$ cat src/rtl/stack_exec_if.sv
// stack_exec_if: request/status bundle between the selection decoder and the stack executor.
interface stack_exec_if #(parameter int DATA_W = 8);
    logic              valid;
    logic [1:0]        selector;
    logic [2:0]        op_code;
    logic [DATA_W-1:0] push_data;
    logic              ready;
    logic              done;
    logic [DATA_W-1:0] top_data;
    logic [2:0]        flags;
    modport master (output valid, selector, op_code, push_data, input ready, done, top_data, flags);
    modport slave (input valid, selector, op_code, push_data, output ready, done, top_data, flags);
endinterface

$ cat src/rtl/stack_exec_unit.sv
// stack_exec_unit: LIFO executing push/pop/binary ALU requests with status flags.
// Define STACK_STICKY_ERR_EN to make the error flag hold until reset.
module stack_exec_unit #(
    parameter int DATA_W = 8,
    parameter int DEPTH  = 8,
    parameter int PTR_W  = 3
) (
    input logic         clk,
    input logic         rst,
    stack_exec_if.slave bus
);
    typedef enum logic [2:0] {IDLE, EXEC, ALU_RD, ALU_EX, ALU_WB} state_t;
    state_t            r_state, w_state_nxt;
    logic [DATA_W-1:0] r_mem [DEPTH];
    logic [PTR_W:0]    r_sp, w_sp_nxt;
    logic [1:0]        r_sel;
    logic [2:0]        r_op;
    logic [DATA_W-1:0] r_din, r_b, r_res, r_top, w_top_nxt, w_a, w_res, w_wdata;
    logic              r_empty, r_full, r_err, r_done;
    logic              w_ready, w_fin, w_err, w_we, w_alu_go, w_ge2;
    logic [PTR_W-1:0]  w_m1, w_m2, w_waddr;

    assign w_m1     = r_sp[PTR_W-1:0] - PTR_W'(1);
    assign w_m2     = r_sp[PTR_W-1:0] - PTR_W'(2);
    assign w_ge2    = r_sp > (PTR_W+1)'(1);
    assign w_a      = r_mem[w_m2];
    assign w_alu_go = bus.selector == 2'b01 && bus.op_code != 3'b100 && bus.op_code != 3'b111 && w_ge2;
    assign w_res    = r_op == 3'b000 ? w_a + r_b :
                      r_op == 3'b001 ? w_a - r_b :
                      r_op == 3'b010 ? w_a & r_b :
                      r_op == 3'b011 ? w_a | r_b :
                      r_op == 3'b101 ? w_a ^ r_b :
                      r_op == 3'b110 ? ~(w_a & r_b) : '0;

    always_ff @(posedge clk) begin
        if (rst) r_state <= IDLE;
        else     r_state <= w_state_nxt;
    end

    always_comb begin
        w_state_nxt = r_state;
        case (r_state)
            IDLE:    w_state_nxt = bus.valid ? (w_alu_go ? ALU_RD : EXEC) : IDLE;
            ALU_RD:  w_state_nxt = ALU_EX;
            ALU_EX:  w_state_nxt = ALU_WB;
            default: w_state_nxt = IDLE;
        endcase
    end

    always_comb begin
        w_ready = r_state == IDLE;
        w_fin   = r_state == EXEC || r_state == ALU_WB;
    end

    // Every stack/flag update is resolved here and committed on the done edge.
    always_comb begin
        w_sp_nxt  = r_sp;
        w_top_nxt = r_top;
        w_err     = 1'b0;
        w_we      = 1'b0;
        w_waddr   = r_sp[PTR_W-1:0];
        w_wdata   = r_din;
        if (r_state == ALU_WB) begin
            w_we      = 1'b1;
            w_waddr   = w_m2;
            w_wdata   = r_res;
            w_sp_nxt  = r_sp - (PTR_W+1)'(1);
            w_top_nxt = r_res;
        end else if (r_state == EXEC) begin
            case (r_sel)
                2'b01: w_err = 1'b1;
                2'b10: begin
                    w_err     = r_full;
                    w_we      = !r_full;
                    w_sp_nxt  = r_full ? r_sp : r_sp + (PTR_W+1)'(1);
                    w_top_nxt = r_full ? r_top : r_din;
                end
                2'b11: begin
                    w_err     = r_empty;
                    w_sp_nxt  = r_empty ? r_sp : r_sp - (PTR_W+1)'(1);
                    w_top_nxt = r_empty ? r_top : (w_ge2 ? r_mem[w_m2] : '0);
                end
                default: w_err = 1'b0;
            endcase
        end
    end

    always_ff @(posedge clk) begin
        if (w_we && !rst) r_mem[w_waddr] <= w_wdata;
    end

    always_ff @(posedge clk) begin
        if (rst) begin
            r_sp    <= '0;
            r_top   <= '0;
            r_empty <= 1'b1;
            r_full  <= 1'b0;
            r_err   <= 1'b0;
            r_done  <= 1'b0;
            r_sel   <= '0;
            r_op    <= '0;
            r_din   <= '0;
            r_b     <= '0;
            r_res   <= '0;
        end else begin
            r_done <= w_fin;
            if (w_fin) begin
                r_sp    <= w_sp_nxt;
                r_top   <= w_top_nxt;
                r_empty <= w_sp_nxt == '0;
                r_full  <= w_sp_nxt == (PTR_W+1)'(DEPTH);
`ifdef STACK_STICKY_ERR_EN
                r_err   <= r_err | w_err;
`else
                r_err   <= w_err;
`endif
            end
            if (w_ready && bus.valid) begin
                r_sel <= bus.selector;
                r_op  <= bus.op_code;
                r_din <= bus.push_data;
            end
            if (r_state == ALU_RD) r_b <= r_mem[w_m1];
            if (r_state == ALU_EX) r_res <= w_res;
        end
    end

    assign bus.ready    = w_ready;
    assign bus.done     = r_done;
    assign bus.top_data = r_top;
    assign bus.flags    = {r_err, r_full, r_empty};
endmodule

$ cat src/flat_wrapper.sv
// flat-port wrapper written by rule: the top's interface ports become plain ports
module stack_exec_unit_flat 
#(
    parameter int DATA_W = 8,
    parameter int DEPTH  = 8,
    parameter int PTR_W  = 3
)
  (clk, rst, bus_valid, bus_selector, bus_op_code, bus_push_data, bus_ready, bus_done, bus_top_data, bus_flags);
  stack_exec_if #(.DATA_W(DATA_W)) bus_i ();
  input logic clk;
  input logic rst;
  input wire logic [$bits(bus_i.valid)-1:0] bus_valid;
  input wire logic [$bits(bus_i.selector)-1:0] bus_selector;
  input wire logic [$bits(bus_i.op_code)-1:0] bus_op_code;
  input wire logic [$bits(bus_i.push_data)-1:0] bus_push_data;
  output wire logic [$bits(bus_i.ready)-1:0] bus_ready;
  output wire logic [$bits(bus_i.done)-1:0] bus_done;
  output wire logic [$bits(bus_i.top_data)-1:0] bus_top_data;
  output wire logic [$bits(bus_i.flags)-1:0] bus_flags;
  assign bus_i.valid = bus_valid;
  assign bus_i.selector = bus_selector;
  assign bus_i.op_code = bus_op_code;
  assign bus_i.push_data = bus_push_data;
  assign bus_ready = bus_i.ready;
  assign bus_done = bus_i.done;
  assign bus_top_data = bus_i.top_data;
  assign bus_flags = bus_i.flags;
  stack_exec_unit #(.DATA_W(DATA_W), .DEPTH(DEPTH), .PTR_W(PTR_W)) u_core (.clk(clk), .rst(rst), .bus(bus_i));
endmodule
$ cat config.mk
export PLATFORM = asap7
export DESIGN_NAME = stack_exec_unit_flat
export DESIGN_NICKNAME = d
export VERILOG_FILES = /design/src/rtl/stack_exec_if.sv /design/src/rtl/stack_exec_unit.sv /design/src/flat_wrapper.sv
export SDC_FILE = /design/constraint.sdc
export NUM_CORES = 1
export LEC_CHECK = 0
export ABC_AREA = 1
export ABC_CLOCK_PERIOD_IN_PS = 440
export BUFFER_PORTS_ARGS = -buffer_cell BUFx2_ASAP7_75t_R
export CORE_MARGIN = 2
export CORE_UTILIZATION = 55
export CORNER = TC
export CTS_CLUSTER_DIAMETER = 15
export DETAILED_ROUTE_END_ITERATION = 12
export PLACE_DENSITY = 0.8
export SYNTH_ARGS = -nofsm -noshare
export SYNTH_HDL_FRONTEND = slang
export SYNTH_SLANG_ARGS = --single-unit
$ cat constraint.sdc
# times in ps, capacitances in fF
create_clock -name clk -period 440 [get_ports clk]
set_input_delay 44 -clock clk [delete_from_list [all_inputs] [get_ports clk]]
set_output_delay 44 -clock clk [all_outputs]
set_load 2 [all_outputs]
==> results of run 1 <==
[worst max-delay path by stage]
stage,end,start
final,u_core.r_res[7]$_SDFFE_PP0P_,u_core.r_sp[2]$_SDFFE_PP0P_
after global routing,u_core.r_res[7]$_SDFFE_PP0P_,u_core.r_sp[2]$_SDFFE_PP0P_
after CTS,u_core.r_res[7]$_SDFFE_PP0P_,u_core.r_sp[0]$_SDFFE_PP0P_
after detailed placement,u_core.r_res[5]$_SDFFE_PP0P_,u_core.r_sp[2]$_SDFFE_PP0P_
after global placement,u_core.r_res[5]$_SDFFE_PP0P_,u_core.r_sp[2]$_SDFFE_PP0P_
after floorplan,u_core.r_res[5]$_SDFFE_PP0P_,u_core.r_sp[1]$_SDFFE_PP0P_
[routing by layer]
layer,up-vias,GRT usage (%)
M6,0,0
M4,52,1.78
M2,4559,19.4
M1,3278,-
M3,511,17.8
M7,-,0
M5,0,1.88
[where the power goes]
group | internal [mW] | total, mW | switching, mW | leakage (nW)
clock | 0.0733 | 0.181 | 0.108 | 2.51
combinational | 0.0486 | 0.106 | 0.0569 | 94.8
sequential | 0.319 | 0.331 | 0.0120 | 24.6
[worst max-delay path: stages (launching register included)]
cell	delay, ps
DFFHQNx1	62
BUFx6f	29
INVx8	14
NAND2x2	17
NOR3x1	18
NOR2x1	15
AND2x2	26
NOR2x1	16
INVx1	19
FAx1	26
INVx1	25
FAx1	41
INVx1	25
OAI21x1	21
OR2x2	24
AOI21x1	10
AOI21x1	15
[state kept, by name, indices dropped and copies added, names as in the netlist, 2 cells and up]
signal / count
u_core.r_mem: 64
u_core.bus.top_data: 8
u_core.r_b: 8
u_core.r_din: 8
u_core.r_res: 8
u_core.r_sp: 4
u_core.r_op: 3
u_core.r_state: 3
u_core.r_sel: 2
[cell families after synthesis]
family,after synthesis
buffers and inverters,181
flip-flops,112
adder cells (fa/ha/maj),7
XOR/XNOR,11
AND/OR/NAND/NOR,364
AO/OA/AOI/OAI,300
[area by class of cell]
type	instances	area (sq um)	share of cell area (%)
clock buffer	12	1.59	1.32
clock inverter	4	0.583	0.485
inverter	132	5.99	4.99
multi-input combinational	682	70.5	58.7
sequential	112	32.7	27.2
tap	104	3.03	2.52
timing repair buffer	70	5.80	4.83
[synthesized netlist by cell type]
cell type  count  area [sq um]
XOR2x1         1         0.175
AND2x2        30          2.62
AO32x1         3         0.350
AO21x1        85          7.44
OAI22x1        3         0.437
INVx8          1         0.146
NAND2x1      130          11.4
INVx2          3         0.175
INVx6          1         0.117
OR2x2          2         0.175
BUFx2         24          1.75
AOI22x1       15          2.19
OR3x1         16          1.40
OA22x2         2         0.292
INVx1        127          5.55
AND3x1        46          4.02
OA211x2       22          2.57
DFFHQNx1     112          32.7
AO22x1        16          2.10
NOR2x2        10          1.46
BUFx3         15          1.31
NOR3x1         9          1.44
AO221x1        2         0.292
OR4x1          1         0.102
OA21x2        88          8.98
NOR2x1        89          7.79
BUFx6f         4         0.583
NAND2x2        7          1.02
AOI21x1       40          4.67
AND4x1         3         0.306
MAJx2          4         0.525
BUFx4f         1         0.117
OAI21x1       21          2.45
XOR2x2        10          1.60
FAx1           3         0.612
NAND3x1       20          3.21
AOI211x1       3         0.525
BUFx12f        5          1.31
NAND3x2        1         0.292
[repair_timing]
item,4_1_cts,5_1_grt
hold buffers,14,0
hold endpoints to repair,14,0
endpoints found under the setup margin,2,12
setup buffers,1,3
gates resized for setup,0,1
pin swaps,0,1
==> reports/metrics.cfg, run 1 <==
[floorplanning]
initial_core_util_pct = 56.8
die_area_sq_um = 339
die_w_um = 18.4
core_area_sq_um = 201
row_count = 52
die_h_um = 18.4
io_pins = 29

[drt]
m2_length_um = 880
routed_wirelength_um = 2410
drt-initial-drc-count = 186
vias = 8400
highest-signal-layer = M5
drcViolationCount = 0
wl_per_cell_um = 2.16
firstDrtPassIters = 4
route.m4.wl_um = 249
ant_nets = 0
route.m3.wl_um = 1230
via_per_inst = 7.53

[placement]
place_area_sq_um = 116
io_buffers = 28
gp_congestion = 0.570
post-place-ws_ps = 1.02
dp_cells = 1082
dp_hpwl_um = 1850

[setup_path]
r2r-end = u_core.r_res[7]$_SDFFE_PP0P_
required_ps = 497
rr_startpoint = u_core.r_sp[2]$_SDFFE_PP0P_
arrival_ps = 480
r2r_cells = 16
critical_path_class = flip-flop to flip-flop
cp-end-kind = flip-flop
cp-start-kind = flip-flop
cp_max_fo = 9
reg2reg_slack_ps = 17

[sta]
period_needed_ps = 423
report.final.setup_viol = 0
tns_ps = 0
rsz0062_at_grt = no
post-route-period-util_pct = 96.1
fmax_mhz = 2360
hold_viol_final = 0
slew_headroom_pct = 39.3
slew_viol_final = 0
worstMarginPinSlew_ps = 194
finClkSkew_ps = 6.15
fin_hold_ws_ps = 7.93
worst_slack_ps = 17.0

[power_and_ir_drop]
p_leak_nw = 122
max-vdd-ir-drop_uv = 2380
p_total_uw = 618
p_per_area_nw_per_um2 = 5140

[outcome]
status = complete, no violations

[final_layout]
drive_gt1_share_pct = 26.6
mostFrequentLayoutCell = NAND2x1
final_util_pct = 59.8
fin_cells = 1116
diodes = 0
layout.nets = 1026
final_cell_mix = NAND2x1, INVx1, DFFHQNx1
fin_area_sq_um = 120
area_delta_synth_final_pct = 5.26
fillCellCount = 1059

[logic_synthesis]
syn-mean-instance-area_sq_um = 0.117
yosysWarnings = 1
syn_nets = 994
synthAdderAreaFrac_pct = 0.996
synth_comb_area_leader = simple AND/OR/NAND/NOR gates
synth_area_sq_um = 114
synth_xor_area_share_pct = 1.56
synthSimpleGateAreaFrac_pct = 30.9
synth_compound_area_share_pct = 28.3
synth-seq-cells = 112
synth.distinct_cells = 39
netlist_instances = 975
ys_seq_area_share_pct = 28.6

[global_routing]
grt_pass1_vias = 7426
grt_overflow = 0
grt_max_degree = 32
grt_pass1_wl_um = 3770
grt_usage_pct = 8.48

[clock_tree]
htree_levels = 3
cts_buffers = 9
cts.reportedPaths.clkPinSlew_ps = 33
clock-sinks = 112
clock_latency_ps = 71
clockBufferDepth = 2
cts_tree = done
root_buffer = BUFx4

[run]
cap_violations = 0

[worst_hold_path]
hold_start = bus_push_data[2]
min_to = u_core.r_din[2]$_SDFFE_PP0P_
whs_path_depth = 3
hold_class = input port to flip-flop

Power figures use the tool's default switching activity.
==> inputs of run 2 (changes only) <==
Settings changed: BUFFER_PORTS_ARGS -buffer_cell BUFx2_ASAP7_75t_R to not set, DONT_BUFFER_PORTS set to 1, PLACE_DENSITY 0.8 to 0.79.
==> run 2 against run 1 <==
Against the previous run: routed wire length rose by 1.8%; maximum frequency rose by 0.45%; sequential share of layout area rose by 0.19 points; total power rose by 0.45%; register-to-register slack improved by 2 ps; critical path type unchanged; largest cell class unchanged; highest routed layer unchanged.
==> reports/metrics.cfg, run 2 (same netlist as run 1, synthesis figures left out) <==
[outcome]
status = complete, no violations

[final_layout]
final_util_pct = 59.4
drive_gt1_share_pct = 25.8
layout.nets = 1011
area_delta_synth_final_pct = 4.54
fillCellCount = 1052
top_register = u_core.r_mem
final_cell_mix = NAND2x1, INVx1, DFFHQNx1
largest_reg_flops = 64
diodes = 0
fin_area_sq_um = 119
mostFrequentLayoutCell = NAND2x1

[placement]
gp_congestion = 0.588
io_buffers = 0
dp_hpwl_um = 1860
post-place-ws_ps = -3.19
place_area_sq_um = 114

[drt]
vias = 8277
via_per_inst = 7.52
route.m4.wl_um = 257
route.m3.wl_um = 1260
wl_per_cell_um = 2.23
drcViolationCount = 0
routed_wirelength_um = 2460
drt-initial-drc-count = 201
m2_length_um = 894
ant_nets = 0
firstDrtPassIters = 4

[global_routing]
grt_max_degree = 27
grt_pass1_wl_um = 3810
grt_overflow = 0
grt_usage_pct = 8.60
grt_pass1_vias = 7439

[floorplanning]
io_pins = 29
die_w_um = 18.4
die_area_sq_um = 339
row_count = 52
initial_core_util_pct = 56.8
core_area_sq_um = 201
die_h_um = 18.4

[clock_tree]
clockBufferDepth = 2
clock_latency_ps = 73
cts_buffers = 9
cts_tree = done
clock-sinks = 112
root_buffer = BUFx4
htree_levels = 3
cts.reportedPaths.clkPinSlew_ps = 38

[power_and_ir_drop]
p_total_uw = 621
max-vdd-ir-drop_uv = 1880
p_leak_nw = 121
p_per_area_nw_per_um2 = 5200

[sta]
hold_viol_final = 0
post-route-period-util_pct = 95.7
report.final.setup_viol = 0
worst_slack_ps = 18.9
fmax_mhz = 2370
finClkSkew_ps = 7.99
rsz0062_at_grt = no
tns_ps = 0
slew_headroom_pct = 39.1
worstMarginPinSlew_ps = 195
slew_viol_final = 0
period_needed_ps = 421

[setup_path]
cp-end-kind = flip-flop
startpoint = u_core.r_sp[0]$_SDFFE_PP0P_
cp-start-kind = flip-flop
critical_path_class = flip-flop to flip-flop
reg2reg_slack_ps = 19
rr_startpoint = u_core.r_sp[0]$_SDFFE_PP0P_
required_ps = 496
arrival_ps = 477
cp_max_fo = 14

[worst_hold_path]
hold_class = input port to flip-flop
hold_start = bus_selector[0]

[run]
cap_violations = 0

==> run 2: cell types whose count changed in the layout (fill, tap and decap cells not counted), sizes merged <==
| cell | previous run | this run |
|---|---|---|
| INV | 135 | 136 |
| BUF | 82 | 66 |
==> run 2: where the power goes <==
group / internal [mW] / switching, mW / total (mW) / leakage [nW]
registers: 0.319 / 0.0125 / 0.332 / 24.6
logic: 0.0483 / 0.0569 / 0.105 / 94.1
clock network: 0.0698 / 0.114 / 0.184 / 2.54
==> run 2: critical path: stages, from the launching register on <==
cell and delay, ps:
DFFHQNx2 68, BUFx6f 27, INVx6 15, BUFx4f 31, NAND2x1 19, NAND3x1 14
NAND2x1 20, NOR2x2 23, FAx1 26, INVx1 26, FAx1 39, INVx1 25
OAI21x1 20, OR2x2 23, AOI21x1 10, AOI21x1 14
==> run 2: layout make-up <==
class	instances	area, sq um	area share [%]
Multi-Input combinational cell	682	70.6	59.2
Sequential cell	112	32.7	27.4
Inverter	132	6.02	5.05
Timing Repair Buffer	55	4.83	4.04
Tap cell	104	3.03	2.54
Clock buffer	11	1.43	1.20
Clock inverter	5	0.744	0.623
==> run 2: timing repair <==
| action | in CTS | in global routing |
|---|---|---|
| endpoints found under the hold margin | 37 | 0 |
| setup endpoints to repair | 2 | 4 |
| pin swaps | 0 | 3 |
| setup buffers | 2 | 6 |
| hold buffers | 27 | 0 |
| resized for setup | 0 | 8 |
==> run 2: through the flow <==
step | instances | hold WS (ps)
after global placement | 1050 | 44.6
after CTS | 1095 | 1.37
final | 1101 | 3.63
after floorplan | 975 | 54.8
after global routing | 1101 | 0.377
after detailed placement | 1050 | 43.2
==> run 2: final timing paths <==
| path | to | depth (start not counted) |
|---|---|---|
| max | u_core.r_res[7]$_SDFFE_PP0P_ | 15 |
| max reg2reg | u_core.r_res[7]$_SDFFE_PP0P_ | 15 |
| min | u_core.r_state[1]$_SDFF_PP0_ | 4 |
| min reg2reg | u_core.r_res[6]$_SDFFE_PP0P_ | 2 |
==> run 2: routing by layer <==
layer	share of wire [%]	global-route usage, %
M2	36	19.6
M3	51	18.0
M5	2.0	1.55
M7	0	0
M4	10	2.26
M6	0	0
==> inputs of run 3 (changes only) <==
--- a/config.mk
+++ b/config.mk
@@ -15,3 +15,3 @@
 export DONT_BUFFER_PORTS = 1
-export PLACE_DENSITY = 0.79
+export PLACE_DENSITY = 0.76
 export SYNTH_ARGS = -nofsm -noshare
==> constraint.sdc (replaced) <==
# times in ps, capacitances in fF
create_clock -name clk -period 440 [get_ports clk]
set_input_delay 66 -clock clk [delete_from_list [all_inputs] [get_ports clk]]
set_output_delay 66 -clock clk [all_outputs]
set_load 2 [all_outputs]
==> run 3 against run 2 <==
Against the previous run: total power decreased by 2.7%; maximum frequency down 0.96%; clock-buffer cell count unchanged; register-to-register slack worse by 4 ps; via count shrank 0.94%; sequential share of layout area increased by 0.32 points; largest power group unchanged.
==> reports/metrics.cfg, run 3 (same netlist as run 1, synthesis figures left out) <==
[worst_hold_path]
hold_class = input port to flip-flop

[power_and_ir_drop]
p_leak_nw = 118
p_per_area_nw_per_um2 = 5120
max-vdd-ir-drop_uv = 2310

[global_routing]
grt_max_degree = 42
grt_overflow = 0
grt_usage_pct = 8.44
grt_pass1_vias = 7280
grt_pass1_wl_um = 3720

[outcome]
status = complete, no violations

[placement]
gp_congestion = 0.586
dp_cells = 1053
dp_hpwl_um = 1860
place_area_sq_um = 114
io_buffers = 0

[floorplanning]
initial_core_util_pct = 56.8
io_pins = 29
die_h_um = 18.4
row_count = 52
core_area_sq_um = 201
die_area_sq_um = 339
die_w_um = 18.4

[sta]
tns_ps = 0
hold_viol_final = 0
finClkSkew_ps = 7.27
post-route-period-util_pct = 96.6
rsz0062_at_grt = no
worstMarginPinSlew_ps = 199
period_needed_ps = 425
report.final.setup_viol = 0
slew_headroom_pct = 37.9
fmax_mhz = 2350
slew_viol_final = 0

[drt]
wl_per_cell_um = 2.22
via_per_inst = 7.54
routed_wirelength_um = 2410
vias = 8199
drt-initial-drc-count = 170
drcViolationCount = 0
firstDrtPassIters = 6
ant_nets = 0

[setup_path]
required_ps = 496
cp-start-kind = flip-flop
cpPeakStageDelay_ps = 81
arrival_ps = 482
crit_chain = BUFx6f > BUFx6f > BUFx3 > NAND2x1 > NAND3x1 > NAND2x1 > NOR2x2 > XOR2x2 > NOR2x2 > AO21x1 > XOR2x2 > OA21x2 > AOI21x1
critical_path_class = flip-flop to flip-flop
critPathBufInv = 3
crit_family = simple AND/OR/NAND/NOR gates
cp-end-kind = flip-flop
critPathSlowestCell = DFFHQNx2
cp_max_fo = 13

[clock_tree]
cts_buffers = 9
clock_latency_ps = 72
cts_tree = done
clockBufferDepth = 2
root_buffer = BUFx4
cts.reportedPaths.clkPinSlew_ps = 36
clock-sinks = 112
htree_levels = 3

[final_layout]
mostFrequentLayoutCell = NAND2x1
fin_cells = 1087
drive_gt1_share_pct = 24.4
final_cell_mix = NAND2x1, INVx1, DFFHQNx1
top_register = u_core.r_mem
diodes = 0
layout.nets = 997
area_delta_synth_final_pct = 3.32
largest_reg_flops = 64
fin_area_sq_um = 118

[run]
cap_violations = 0

[run 3: final cells by class]
class,count,area (sq um)
clock buffer,11,1.24
tap,104,3.03
sequential,112,32.7
fill,1100,83.0
clock inverter,5,0.991
inverter,132,6.01
timing repair buffer,41,3.57
multi-input combinational,682,70.4
[run 3: per-layer routing]
metal / wire length [um] / track usage, %
M3: 1200 / 17.5
M6: 0 / 0
M7: 0 / 0
M5: 44 / 1.35
M4: 284 / 2.72
M2: 877 / 19.3
[run 3: metrics by stage]
stage | utilization, % | hold slack, ps | setup WS [ps] | power (mW)
2_1_floorplan | - | 64.4 | 2.25 | 0.434
3_3_place_gp | 56.9 | 66.1 | 7.97 | 0.440
3_5_place_dp | 56.9 | 65.9 | 3.46 | 0.441
4_1_cts | 58.5 | 0.00600 | 1.02 | 0.604
5_1_grt | 58.7 | 0.727 | 1.61 | 0.617
6_report | 58.7 | 5.27 | 14.8 | 0.604
[run 3: final timing paths]
| path | from | endpoint | slack [ps] | cells after the start |
|---|---|---|---|---|
| setup reg to reg | u_core.r_sp[0]$_SDFFE_PP0P_ | u_core.r_res[5]$_SDFFE_PP0P_ | 15 | 13 |
| hold reg to reg | u_core.bus.top_data[7]$_SDFFE_PP0P_ | u_core.bus.top_data[7]$_SDFFE_PP0P_ | 65 | 2 |
| hold / removal | bus_push_data[7] | u_core.r_din[7]$_SDFFE_PP0P_ | 5 | 1 |
| setup / recovery | u_core.r_sp[0]$_SDFFE_PP0P_ | u_core.r_res[5]$_SDFFE_PP0P_ | 15 | 13 |
[run 3: what timing repair did]
item	CTS	global route
setup buffers	0	1
resized for setup	0	1
hold endpoints to repair	27	2
setup endpoints to repair	0	6
hold buffers	15	1
[run 3: power breakdown]
group	internal, mW	leakage (nW)	switching (mW)
logic	0.0458	91.6	0.0553
registers	0.319	24.6	0.0119
clock network	0.0593	2.23	0.112
